### src/rtl/multicycle_ctrl.sv
`default_nettype none
// ============================================================================
//  Module      : multicycle_ctrl
//  Description : Control FSM for a multicycle RV32I-style core. Sequences
//                FETCH / DECODE / EXEC / MEM / WB, holds the instruction
//                register, registers the immediate format and ALU operand
//                select, and decodes the per-cycle datapath strobes.
//                Optional feature macro: MULTICYCLE_CTRL_PERF_CNT_EN adds a
//                32-bit wrapping retired-instruction counter (o_retire_count).
//  Revision    : 1.0 - initial release
// ============================================================================
module multicycle_ctrl (
  input  logic        clk,
  input  logic        rst_n,
  output logic        o_instr_req,
  input  logic        i_instr_ack,
  input  logic [31:0] i_instr_rdata,
  output logic        o_dmem_req,
  output logic        o_dmem_we,
  input  logic        i_dmem_ack,
  input  logic        i_branch_taken,
  output logic [31:0] o_ir,
  output logic [4:0]  o_imm_fmt,
  output logic        o_alu_src_b,
  output logic        o_pc_we,
  output logic [1:0]  o_pc_sel,
  output logic        o_rf_we,
  output logic [1:0]  o_wb_sel,
  output logic        o_retire,
  output logic        o_trap
`ifdef MULTICYCLE_CTRL_PERF_CNT_EN
  ,
  output logic [31:0] o_retire_count
`endif
);

  // Major opcodes
  localparam logic [6:0] c_OPC_LOAD   = 7'b0000011;
  localparam logic [6:0] c_OPC_FENCE  = 7'b0001111;
  localparam logic [6:0] c_OPC_OPIMM  = 7'b0010011;
  localparam logic [6:0] c_OPC_AUIPC  = 7'b0010111;
  localparam logic [6:0] c_OPC_STORE  = 7'b0100011;
  localparam logic [6:0] c_OPC_OP     = 7'b0110011;
  localparam logic [6:0] c_OPC_LUI    = 7'b0110111;
  localparam logic [6:0] c_OPC_BRANCH = 7'b1100011;
  localparam logic [6:0] c_OPC_JALR   = 7'b1100111;
  localparam logic [6:0] c_OPC_JAL    = 7'b1101111;
  localparam logic [6:0] c_OPC_SYSTEM = 7'b1110011;

  // One-hot immediate formats
  localparam logic [4:0] c_FMT_NONE   = 5'b00000;
  localparam logic [4:0] c_FMT_I      = 5'b10000;
  localparam logic [4:0] c_FMT_ISHIFT = 5'b10001;
  localparam logic [4:0] c_FMT_S      = 5'b01000;
  localparam logic [4:0] c_FMT_B      = 5'b00100;
  localparam logic [4:0] c_FMT_U      = 5'b00010;
  localparam logic [4:0] c_FMT_J      = 5'b00001;

  // PC source and write-back source encodings
  localparam logic [1:0] c_PC_PLUS4   = 2'b00;
  localparam logic [1:0] c_PC_REL     = 2'b01;
  localparam logic [1:0] c_PC_JALR    = 2'b10;
  localparam logic [1:0] c_WB_ALU     = 2'b00;
  localparam logic [1:0] c_WB_MEM     = 2'b01;
  localparam logic [1:0] c_WB_PC4     = 2'b10;

  typedef enum logic [2:0] {
    S_IDLE   = 3'd0,
    S_FETCH  = 3'd1,
    S_DECODE = 3'd2,
    S_EXEC   = 3'd3,
    S_MEM    = 3'd4,
    S_WB     = 3'd5,
    S_TRAP   = 3'd6
  } state_t;

  state_t      r_state;
  state_t      w_state_nxt;
  logic [31:0] r_ir;
  logic [4:0]  r_imm_fmt;
  logic        r_alu_src_b;

  logic [6:0]  w_opcode;
  logic [2:0]  w_funct3;
  logic [4:0]  w_rd;
  logic        w_is_load;
  logic        w_is_store;
  logic        w_is_branch;
  logic        w_is_jal;
  logic        w_is_jalr;
  logic        w_is_fence;
  logic        w_is_system;
  logic        w_legal;
  logic [4:0]  w_fmt;
  logic        w_alu_b;

  assign w_opcode    = r_ir[6:0];
  assign w_funct3    = r_ir[14:12];
  assign w_rd        = r_ir[11:7];
  assign w_is_load   = (w_opcode == c_OPC_LOAD);
  assign w_is_store  = (w_opcode == c_OPC_STORE);
  assign w_is_branch = (w_opcode == c_OPC_BRANCH);
  assign w_is_jal    = (w_opcode == c_OPC_JAL);
  assign w_is_jalr   = (w_opcode == c_OPC_JALR);
  assign w_is_fence  = (w_opcode == c_OPC_FENCE);
  assign w_is_system = (w_opcode == c_OPC_SYSTEM);

  // Immediate format / operand-B select and legality from the opcode
  always_comb begin
    w_fmt   = c_FMT_NONE;
    w_alu_b = 1'b0;
    w_legal = 1'b1;
    case (w_opcode)
      c_OPC_LOAD, c_OPC_FENCE, c_OPC_JALR, c_OPC_SYSTEM: begin
        w_fmt   = c_FMT_I;
        w_alu_b = 1'b1;
      end
      c_OPC_OPIMM: begin
        w_fmt   = (w_funct3 == 3'b101) ? c_FMT_ISHIFT : c_FMT_I;
        w_alu_b = 1'b1;
      end
      c_OPC_STORE: begin
        w_fmt   = c_FMT_S;
        w_alu_b = 1'b1;
      end
      c_OPC_BRANCH: begin
        w_fmt   = c_FMT_B;  // comparison uses rs1 vs rs2
      end
      c_OPC_AUIPC, c_OPC_LUI: begin
        w_fmt   = c_FMT_U;
        w_alu_b = 1'b1;
      end
      c_OPC_JAL: begin
        w_fmt   = c_FMT_J;
        w_alu_b = 1'b1;
      end
      c_OPC_OP: begin
        w_fmt   = c_FMT_NONE;
      end
      default: begin
        w_legal = 1'b0;     // also catches ir[1:0] != 2'b11
      end
    endcase
  end

  // State register
  always_ff @(posedge clk or negedge rst_n) begin
    if (!rst_n) begin
      r_state <= S_IDLE;
    end else begin
      r_state <= w_state_nxt;
    end
  end

  // Instruction register: loads only on the acknowledging FETCH edge
  always_ff @(posedge clk or negedge rst_n) begin
    if (!rst_n) begin
      r_ir <= 32'd0;
    end else if ((r_state == S_FETCH) && i_instr_ack) begin
      r_ir <= i_instr_rdata;
    end
  end

  // Decode results registered on leaving DECODE; illegal opcodes clear them
  always_ff @(posedge clk or negedge rst_n) begin
    if (!rst_n) begin
      r_imm_fmt   <= c_FMT_NONE;
      r_alu_src_b <= 1'b0;
    end else if (r_state == S_DECODE) begin
      r_imm_fmt   <= w_legal ? w_fmt : c_FMT_NONE;
      r_alu_src_b <= w_legal & w_alu_b;
    end
  end

  // Next state and strobes; only pc_sel in EXEC and the store completion
  // in MEM look at inputs, so that retire lands on the completing edge
  always_comb begin
    w_state_nxt = r_state;
    o_instr_req = 1'b0;
    o_dmem_req  = 1'b0;
    o_dmem_we   = 1'b0;
    o_pc_we     = 1'b0;
    o_pc_sel    = c_PC_PLUS4;
    o_rf_we     = 1'b0;
    o_wb_sel    = c_WB_ALU;
    o_retire    = 1'b0;
    o_trap      = 1'b0;
    case (r_state)
      S_IDLE: begin
        w_state_nxt = S_FETCH;
      end
      S_FETCH: begin
        o_instr_req = 1'b1;
        if (i_instr_ack) begin
          w_state_nxt = S_DECODE;
        end
      end
      S_DECODE: begin
        w_state_nxt = w_legal ? S_EXEC : S_TRAP;
      end
      S_EXEC: begin
        if (w_is_load || w_is_store) begin
          w_state_nxt = S_MEM;
        end else if (w_is_fence || w_is_system) begin
          o_pc_we     = 1'b1;
          o_retire    = 1'b1;
          w_state_nxt = S_FETCH;
        end else if (w_is_branch) begin
          o_pc_we     = 1'b1;
          o_retire    = 1'b1;
          o_pc_sel    = i_branch_taken ? c_PC_REL : c_PC_PLUS4;
          w_state_nxt = S_FETCH;
        end else begin
          w_state_nxt = S_WB;
        end
      end
      S_MEM: begin
        o_dmem_req = 1'b1;
        o_dmem_we  = w_is_store;
        if (i_dmem_ack) begin
          if (w_is_store) begin
            o_pc_we     = 1'b1;
            o_retire    = 1'b1;
            w_state_nxt = S_FETCH;
          end else begin
            w_state_nxt = S_WB;
          end
        end
      end
      S_WB: begin
        o_rf_we     = (w_rd != 5'd0);   // x0 is never written
        o_pc_we     = 1'b1;
        o_retire    = 1'b1;
        w_state_nxt = S_FETCH;
        if (w_is_load) begin
          o_wb_sel = c_WB_MEM;
        end else if (w_is_jal || w_is_jalr) begin
          o_wb_sel = c_WB_PC4;
        end
        if (w_is_jal) begin
          o_pc_sel = c_PC_REL;
        end else if (w_is_jalr) begin
          o_pc_sel = c_PC_JALR;
        end
      end
      S_TRAP: begin
        o_trap = 1'b1;                  // sticky until reset
      end
      default: begin
        w_state_nxt = S_IDLE;
      end
    endcase
  end

  assign o_ir        = r_ir;
  assign o_imm_fmt   = r_imm_fmt;
  assign o_alu_src_b = r_alu_src_b;

`ifdef MULTICYCLE_CTRL_PERF_CNT_EN
  logic [31:0] r_retire_count;

  // Retired-instruction counter, wraps naturally at 32 bits
  always_ff @(posedge clk or negedge rst_n) begin
    if (!rst_n) begin
      r_retire_count <= 32'd0;
    end else if (o_retire) begin
      r_retire_count <= r_retire_count + 32'd1;
    end
  end

  assign o_retire_count = r_retire_count;
`endif

endmodule
`default_nettype wire

### config.mk
export PLATFORM = asap7
export DESIGN_NAME = multicycle_ctrl
export DESIGN_NICKNAME = d
export VERILOG_FILES = /design/src/rtl/multicycle_ctrl.sv
export SDC_FILE = /design/constraint.sdc
export NUM_CORES = 1
export LEC_CHECK = 0
export ABC_CLOCK_PERIOD_IN_PS = 190
export BUFFER_PORTS_ARGS = -buffer_cell BUFx2_ASAP7_75t_R
export CAP_MARGIN = 40
export CELL_PAD_IN_SITES_DETAIL_PLACEMENT = 1
export CELL_PAD_IN_SITES_GLOBAL_PLACEMENT = 1
export CORE_MARGIN = 1.2
export CORE_UTILIZATION = 37
export CORNER = BC
export CTS_BUF_LIST = BUFx8_ASAP7_75t_R
export CTS_CLUSTER_DIAMETER = 40
export CTS_CLUSTER_SIZE = 8
export DETAILED_ROUTE_END_ITERATION = 10
export PLACE_DENSITY_LB_ADDON = 0.1
export SETUP_SLACK_MARGIN = 40.0
export SLEW_MARGIN = 10
export SYNTH_ARGS = -nofsm -noshare
export SYNTH_HDL_FRONTEND = slang
export SYNTH_SLANG_ARGS = --single-unit
### constraint.sdc
# times in ps, capacitances in fF
create_clock -name clk -period 190 [get_ports clk]
set_clock_uncertainty 15 [all_clocks]
set_input_delay 19 -clock clk [delete_from_list [all_inputs] [get_ports clk]]
set_output_delay 19 -clock clk [all_outputs]
set_load 3 [all_outputs]
==> run metrics, run 1 <==
status finished, violations left; failing checks negative setup slack; Post-Syn Area approximately 32 um^2; Die W 11.74 um; hpwl dp about 640 um; drt wl/cell between 2 and 2.5 um; most frequent cell after synthesis INVx1; Yosys reg bits between 40 and 50; largest net degree at the start of global routing 42; die area approximately 140 um^2; CTS tree done; Finished Layout Cells 567; GPL Wtd Cong between 0.5 and 0.6; wl on M2 389 um; crit path kind reg2out; routed vias between 3,000 and 4,000; slowest CP cell DFFASRHQNx1; root buf cell BUFx8; Critical Path Start o_ir[4]; Clock Latency Late Sink ~37 ps; synth top area cells DFFASRHQNx1 48%, AO21x1 9.7%, NOR2x1 9.5%, INVx1 5.7%, AND3x1 3.2%; Avg Synthesized Cell Area 0.1405 um^2; share of layout cells above drive strength 1 a little over 60%; GRT Total Usage under 10%; setup violators final 42; number of diodes 0; Worst path max stage delay 47 ps; total negative slack -476.1 ps; flop2flop setup slack -21 ps; Synth cell types 37; DRT Wirelength between 1000 and 1500 um; cts bufs inserted 5; Worst Path Required approximately 160 ps; Final min period around 230 ps; num ports 86; fmax approximately 4300 MHz; M4 WL around 100 um; Worst Path Buf+Inv 1; Syn Inst Count 230; worst-path cell chain AND2x4 > AND4x2 > AND3x4 > AO221x2 > BUFx3; Die Ht about 12 um; Post-synth top flop DFFASRHQNx1; Hold WC Path Type in2async; Initial DRC Count 39; final slew viol count 0; Starting Density 37.89%; first-pass GRT wire length between 1500 and 2000 um; crit-path leading delay family simple AND/OR/NAND/NOR gates; Tightest Pin Transition roughly 140 ps; Critical Path Source Type flop; Max clock buf depth 2; Placed Area between 40 and 50 um^2; most frequent cells after synthesis 42 x INVx1, 41 x DFFASRHQNx1, 36 x AO21x1; RSZ-0062 raised after global routing true; Layout area overhead 87.50%; Worst slew margin 54.96%; Reg2Reg Launch Point o_ir[2]; IO Port Bufs 85; vias in the first global route around 3,300; DR vias/cell 5.982; ys async rst share between 90% and 100%; number of nets still failing antenna checks after routing 0; Yosys top cell by area DFFASRHQNx1; core box area approximately 85 um^2; post-synthesis sequential area ratio around half; NumNets Final approximately 540; Worst Path Max Fanout 3; maxcap violations 0; top cell type's share of synthesized area 48.10%; final hold vios 0; placed cell count 437; Remaining Overflow, GRT 0; CTS sink cnt 41; WL M3 slightly below 700 um; YS warnings 1; row count 34; Pleak between 30 and 40 nW; Final Cell Area 60.58 um^2; H-tree levels 2; Clk pin slew, worst setup/hold paths 13 ps; number of remaining DRC errors 0; Pwr per Cell Area roughly 49,000 nW/um^2; first-pass detailed-route iteration total 2; final setup margin -40.27 ps; Setup crit end kind primary output; Crit path arrival time around 200 ps; VDD IR-drop max 12.30 mV; final worst path period share 121.2%
==> cell families after synthesis <==
kind of cell	share of synthesized area (%)
and+or+nand+nor	23.06
buffers and inverters	12.73
AOI/OAI and AO/OA	15.97
DFF	48.10
other	0.1354
==> state kept, by name, indices dropped and copies added (netlist names) <==
name	count
o_alu_src_b	1
o_imm_fmt	5
o_ir	32
r_state	3
==> layout make-up <==
type,count,area [um^2]
Clock buffer,6,1.050
Clock inverter,2,0.1166
Fill cell,684,24.68
Inverter,45,2.347
Multi-Input combinational cell,129,15.41
Sequential cell,41,15.54
Tap cell,68,1.983
Tie cell,41,1.793
Timing Repair Buffer,235,22.34
==> timing repair <==
action	4_1_cts	5_1_grt
endpoints found under the hold margin	63	0
resized for setup	88	47
gates cloned	4	0
hold buffers	67	0
setup buffers	22	29
endpoints found under the setup margin	64	77
pin swaps	28	10
==> placed cells by master, fill, tap and decap left out, types with 3 or more instances in the layout <==
cell / instances
INVx4: 3
BUFx2: 126
OR4x1: 8
INVx2: 3
NAND2x1: 3
AND3x1: 9
INVx3: 4
BUFx3: 63
AO21x1: 36
NOR2x2: 35
BUFx6f: 38
OA21x2: 4
BUFx12f: 8
DFFASRHQNx1: 41
BUFx8: 6
AND3x4: 5
OR3x1: 3
AND2x4: 3
INVx1: 35
TIEHIx1: 41
==> final timing paths <==
kind | endpoint | depth (start not counted)
max | o_pc_we | 5
min | o_ir[7] | 2
max reg2reg | o_imm_fmt[0] | 7
min reg2reg | o_imm_fmt[4] | 1
max in group asynchronous | r_state[1] | 2
min in group clk | o_ir[8] | 4
==> metal layers <==
| layer | GRT usage (%) | part of all wire [%] | up-vias |
|---|---|---|---|
| M2 | 17.64 | 31 | 1848 |
| M7 | 0 | 0 | - |
| M6 | 0 | 0 | 0 |
| M5 | 2.885 | 5.1 | 0 |
| M3 | 21.89 | 55 | 240 |
| M1 | - | - | 1238 |
| M4 | 3.055 | 8.2 | 66 |
==> through the flow <==
step / power, W / worst slack (ps) / util [%] / hold slack (ps)
after global placement: 0.001976 / -6.593 / 52.17 / 17.81
after floorplan: 0.001665 / -16.97 / - / -12.90
after detailed placement: 0.001989 / -8.488 / 52.17 / 18.11
final: 0.002966 / -40.27 / 71.05 / 1.267
after CTS: 0.002628 / -39.15 / 65.90 / 1.710
after global routing: 0.003047 / -45.21 / 71.05 / 1.587
==> report_power, final <==
part / switching (W) / leakage (nW) / internal (W)
Sequential: 0.000137 / 4.69 / 0.000547
Combinational: 0.000902 / 31.3 / 0.00112
Clock: 0.000118 / 0.978 / 0.000147
Total: 0.00116 / 36.9 / 0.00181
(Power assumes the default switching activity.)
==> run 2, diff against run 1 <==
--- a/config.mk
+++ b/config.mk
@@ -8,7 +8,7 @@
 export ABC_CLOCK_PERIOD_IN_PS = 190
 export BUFFER_PORTS_ARGS = -buffer_cell BUFx2_ASAP7_75t_R
 export CAP_MARGIN = 40
-export CELL_PAD_IN_SITES_DETAIL_PLACEMENT = 1
+export CELL_PAD_IN_SITES_DETAIL_PLACEMENT = 0
 export CELL_PAD_IN_SITES_GLOBAL_PLACEMENT = 1
 export CORE_MARGIN = 1.2
 export CORE_UTILIZATION = 37
==> run metrics, run 2 (synthesis gave the netlist of run 1 again) <==
VDD IR-drop max 11.00 mV (-11%); IO Port Bufs 85 (unchanged); switch share 38.24% (-0.74 points); design internal power 0.001751 W (-3.2%); commonest cells after routing, fill and taps aside 130 x BUFx2, 63 x BUFx3, 41 x DFFASRHQNx1, 41 x TIEHIx1, 36 x AO21x1; Hold WC Path Type in2async; setup violators final 24 (-43%); Sw Pwr 0.001084 W (-6.2%); final hold vios 1 (+1); number of remaining DRC errors 0 (unchanged); DR vias/cell 5.478 (-8.4%); number of nets still failing antenna checks after routing 0 (unchanged); Clock Latency Late Sink 37 ps (about the same); Crit path arrival time 197 ps (about the same); CTS sink cnt 41 (unchanged); number of diodes 0 (unchanged); root buf cell BUFx8; GRT Total Usage 7.759% (-1.7 points); hpwl dp 593 um (-7.2%); hold_ws -0.6551 ps (-1.922 ps); crit path kind reg2out; Worst path max stage delay 50 ps (+3 ps); Comb power frac 67.0% (-1.0 points); register share of total power 23.8% (+0.8 points); drt wl/cell 1.554 um (-29%); routed vias 3,095 (-8.8%); Final min period 230.7 ps (+0.4484 ps); row count 34 (unchanged); FF-to-FF path depth 8 (+1); die area 137.9 um^2 (unchanged); final setup margin -40.72 ps (-0.4484 ps); Pleak 35.23 nW (-4.6%); most common cell after layout, fill and taps aside BUFx2; core box area 85.26 um^2 (unchanged); Die Ht 11.74 um (unchanged); Initial DRC Count 35 (-10%); Starting Density 37.89% (unchanged); status finished, violations left; failing checks negative hold slack, negative setup slack; crit-path leading delay family simple AND/OR/NAND/NOR gates; Final Util 69.84% (-1.2 points); Reg2Reg Launch Point r_state[0]; Die W 11.74 um (unchanged); first-pass detailed-route iteration total 4 (+2); share of layout cells above drive strength 1 62.58% (+0.25 points); Power, Total 0.002836 W (-4.4%); fmax 4334 MHz (-0.19%); Worst Path Required 156 ps (about the same); first-pass GRT wire length 1385 um (-16%); Setup crit end kind primary output; vias in the first global route 3,086 (-6.9%); largest net degree at the start of global routing 42 (unchanged); cts bufs inserted 5 (unchanged); Pwr per Cell Area 47,620 nW/um^2 (-2.8%); worst-path cell chain NOR2x2 > AND4x2 > AND3x4 > AO221x2 > BUFx3; Layout area overhead 84.30%; Max clock buf depth 2 (unchanged); slowest CP cell DFFASRHQNx1; GPL Wtd Cong 0.5296 (unchanged); NumNets Final 533 (-0.37%); flop2flop setup slack -28 ps (-7 ps); power share of the clock group 9.2% (+0.3 points); Clk pin slew, worst setup/hold paths 13 ps (about the same); Worst slew margin 55.48% (+0.53 points); RR Endpoint r_state[0]; H-tree levels 2 (unchanged); Tightest Pin Transition 142.5 ps (-1.694 ps); max reg flops 32 (unchanged); final slew viol count 0 (unchanged); Critical Path Source Type flop; Remaining Overflow, GRT 0 (unchanged); RSZ-0062 raised after global routing true; DRT Wirelength 878 um (-29%); num ports 86 (unchanged); Worst Path Buf+Inv 1 (unchanged); Worst Path Max Fanout 3 (unchanged); CTS tree done; final worst path period share 121.4% (+0.24 points); maxcap violations 0 (unchanged)
[run 2: repair_timing]
action / CTS / global route
hold buffers: 67 / 0
gates cloned: 4 / 0
setup buffers: 23 / 26
endpoints found under the hold margin: 63 / 0
setup endpoints to repair: 64 / 75
pin swaps: 18 / 14
resized for setup: 75 / 34
[run 2: power by group through the flow]
stage | Clock, W | Sequential, W | Combinational [W]
5_1_grt | 0.000274 | 0.000683 | 0.00197
2_1_floorplan | 0 | 0.000693 | 0.000972
3_5_place_dp | 0 | 0.000722 | 0.00126
3_3_place_gp | 0 | 0.000719 | 0.00126
6_report | 0.000262 | 0.000675 | 0.00190
4_1_cts | 0.000264 | 0.000699 | 0.00163
[run 2: cell type report]
cell class / instances / area, um^2
clock buffers: 6 / 1.050
clock inverters: 2 / 0.1166
fillers: 452 / 25.72
inverters: 45 / 2.274
multi-input cells: 129 / 15.62
flip-flops and latches: 41 / 15.54
well taps: 68 / 1.983
tie cells: 41 / 1.793
repair buffers: 233 / 21.17
[run 2: metal layers]
layer	vias up	track usage [%]	routed length, um
M1	1234	-	-
M2	1637	15.31	301
M3	168	16.99	455
M4	56	2.735	71
M5	0	2.705	49
M6	0	0	0
M7	-	0	0
[run 2: worst max-delay path by stage]
| stage | from | endpoint | slack, ps | cells after the start |
|---|---|---|---|---|
| finish | o_ir[1] | o_pc_we | -41 | 5 |
| global route | o_ir[1] | o_pc_we | -45 | 5 |
| CTS | o_ir[1] | o_pc_we | -39 | 5 |
| detailed placement | o_ir[1] | o_retire | -8 | 5 |
| global placement | o_ir[1] | o_pc_we | -7 | 5 |
| floorplan | o_ir[4] | o_retire | -17 | 6 |
[run 2: per-stage QoR]
stage	area, um^2	setup TNS (ps)	setup slack [ps]	std cells
floorplan	36.00	-18.71	-16.97	270
global placement	44.48	-19.32	-6.593	437
detailed placement	44.48	-24.26	-7.871	437
CTS	55.89	-268.4	-39.17	539
global route	59.54	-476.6	-44.88	565
finish	59.54	-367.9	-40.72	565
==> run 3, diff against run 2 <==
--- a/config.mk
+++ b/config.mk
@@ -18,7 +18,7 @@
 export CTS_CLUSTER_SIZE = 8
 export DETAILED_ROUTE_END_ITERATION = 10
 export PLACE_DENSITY_LB_ADDON = 0.1
-export SETUP_SLACK_MARGIN = 40.0
+export SETUP_SLACK_MARGIN = 20.0
 export SLEW_MARGIN = 10
 export SYNTH_ARGS = -nofsm -noshare
 export SYNTH_HDL_FRONTEND = slang
==> run metrics, run 3 (synthesis gave the netlist of run 1 again) <==
status finished, violations left; failing checks negative setup slack; Layout area overhead 78.43%; Die W 11.74 um (unchanged); RSZ-0062 raised after global routing true; Starting Density 37.89% (unchanged); Die Ht 11.74 um (unchanged); maxcap violations 0 (unchanged); vias in the first global route 2,993 (-3.0%); number of diodes 0 (unchanged); GRT Total Usage 7.882% (+0.12 points); Initial DRC Count 71 (+100%); num ports 86 (unchanged); Clock Latency Late Sink 36 ps (about the same); most common cell after layout, fill and taps aside BUFx2; Worst Path Max Fanout 4 (+1); VDD IR-drop max 10.48 mV (-4.7%); Setup crit end kind primary output; final hold vios 0 (-1); cts bufs inserted 5 (unchanged); Placed Area 43.89 um^2 (-1.3%); commonest cells after routing, fill and taps aside 136 x BUFx2, 43 x BUFx3, 41 x DFFASRHQNx1, 41 x TIEHIx1; Tightest Pin Transition 144.7 ps (+2.228 ps); Critical Path Source Type flop; first-pass detailed-route iteration total 4 (unchanged); max reg flops 32 (unchanged); Pwr per Cell Area 46,820 nW/um^2 (-1.7%); placed cell count 433 (-0.92%); share of layout cells above drive strength 1 60.04% (-2.5 points); DR vias/cell 5.495 (+0.30%); Final min period 232.7 ps (+2.001 ps); fmax 4297 MHz (-0.86%); largest net degree at the start of global routing 42 (unchanged); drt wl/cell 1.601 um (+3.0%); Crit path arrival time 199 ps (+2 ps); GPL Wtd Cong 0.5512 (+4.1%); H-tree levels 2 (unchanged); NumNets Final 514 (-3.6%); final worst path period share 122.5% (+1.1 points); final setup margin -42.72 ps (-2.001 ps); IO Port Bufs 85 (unchanged); CTS sink cnt 41 (unchanged); first-pass GRT wire length 1388 um (+0.22%); Reg2Reg Launch Point o_ir[6]; row count 34 (unchanged); Max clock buf depth 2 (unchanged); Worst Path Required 156 ps (about the same); die area 137.9 um^2 (unchanged); crit path kind reg2out; number of remaining DRC errors 0 (unchanged); Worst slew margin 54.79% (-0.70 points); core box area 85.26 um^2 (unchanged); routed vias 3,000 (-3.1%); Pleak 33.97 nW (-3.6%); Clk pin slew, worst setup/hold paths 13 ps (about the same); root buf cell BUFx8; number of nets still failing antenna checks after routing 0 (unchanged); Finished Layout Cells 546 (-3.4%); flop2flop setup slack -21 ps (+7 ps); DRT Wirelength 874 um (-0.46%); CTS tree done; FF-to-FF path depth 8 (unchanged); Remaining Overflow, GRT 0 (unchanged); setup violators final 38 (+58%); Final Cell Area 57.65 um^2 (-3.2%); Hold WC Path Type in2async; hpwl dp 586.4 um (-1.1%); RR Endpoint r_state[2]; final slew viol count 0 (unchanged)
run 3: final cells by class:
cell class	instances	area, um^2
clock inverters	1	0.1021
flip-flops and latches	41	15.54
well taps	68	1.983
repair buffers	214	19.54
fillers	445	27.61
inverters	45	2.216
tie cells	41	1.793
multi-input cells	129	15.25
clock buffers	7	1.225
run 3: through the flow:
stage	setup slack, ps	power, W	utilization, %	hold WS, ps	TNS (ps)
after floorplan	-16.97	0.001648	-	-12.90	-18.71
after global routing	-46.90	0.002787	67.61	1.150	-591.3
after detailed placement	-15.34	0.001941	51.47	18.01	-36.12
after CTS	-41.87	0.002542	64.59	1.066	-339.8
after global placement	-12.88	0.001935	51.47	17.88	-28.79
final	-42.72	0.002699	67.61	0.3610	-418.7
run 3: power breakdown:
part	total (W)	internal, W	switching [W]	leakage, nW
clock network	0.000289	0.000170	0.000119	1.15
registers	0.000712	0.000547	0.000165	4.69
logic	0.00170	0.000939	0.000759	28.1
run 3: worst max-delay path, stage by stage (launching register included):
cell	delay (ps)
DFFASRHQNx1	50
NOR2x2	14
AND4x2	34
AND3x4	22
AO221x2	25
BUFx3	15
run 3: how the worst max path moves through the flow:
stage | to | cells after the start | startpoint | slack [ps]
after floorplan | o_retire | 6 | o_ir[4] | -17
after global placement | o_pc_we | 5 | o_ir[1] | -13
after detailed placement | o_retire | 5 | o_ir[1] | -15
after CTS | o_retire | 5 | o_ir[0] | -42
after global routing | o_retire | 5 | o_ir[0] | -47
final | o_pc_we | 5 | o_ir[0] | -43
run 3: timing repair:
action                                  in CTS  in global routing
hold endpoints to repair                    73                  0
gates cloned                                 6                  0
setup buffers                               21                 11
endpoints found under the setup margin      57                 58
pin swaps                                   19                 13
hold buffers                                67                  0
resized for setup                           68                 32
run 3: metal layers:
metal	wire length, um	up-vias	track usage, %
M7	0	-	0
M6	0	0	0
M5	55	0	2.916
M4	76	57	2.677
M3	452	185	17.44
M2	289	1562	15.28
M1	-	1196	-
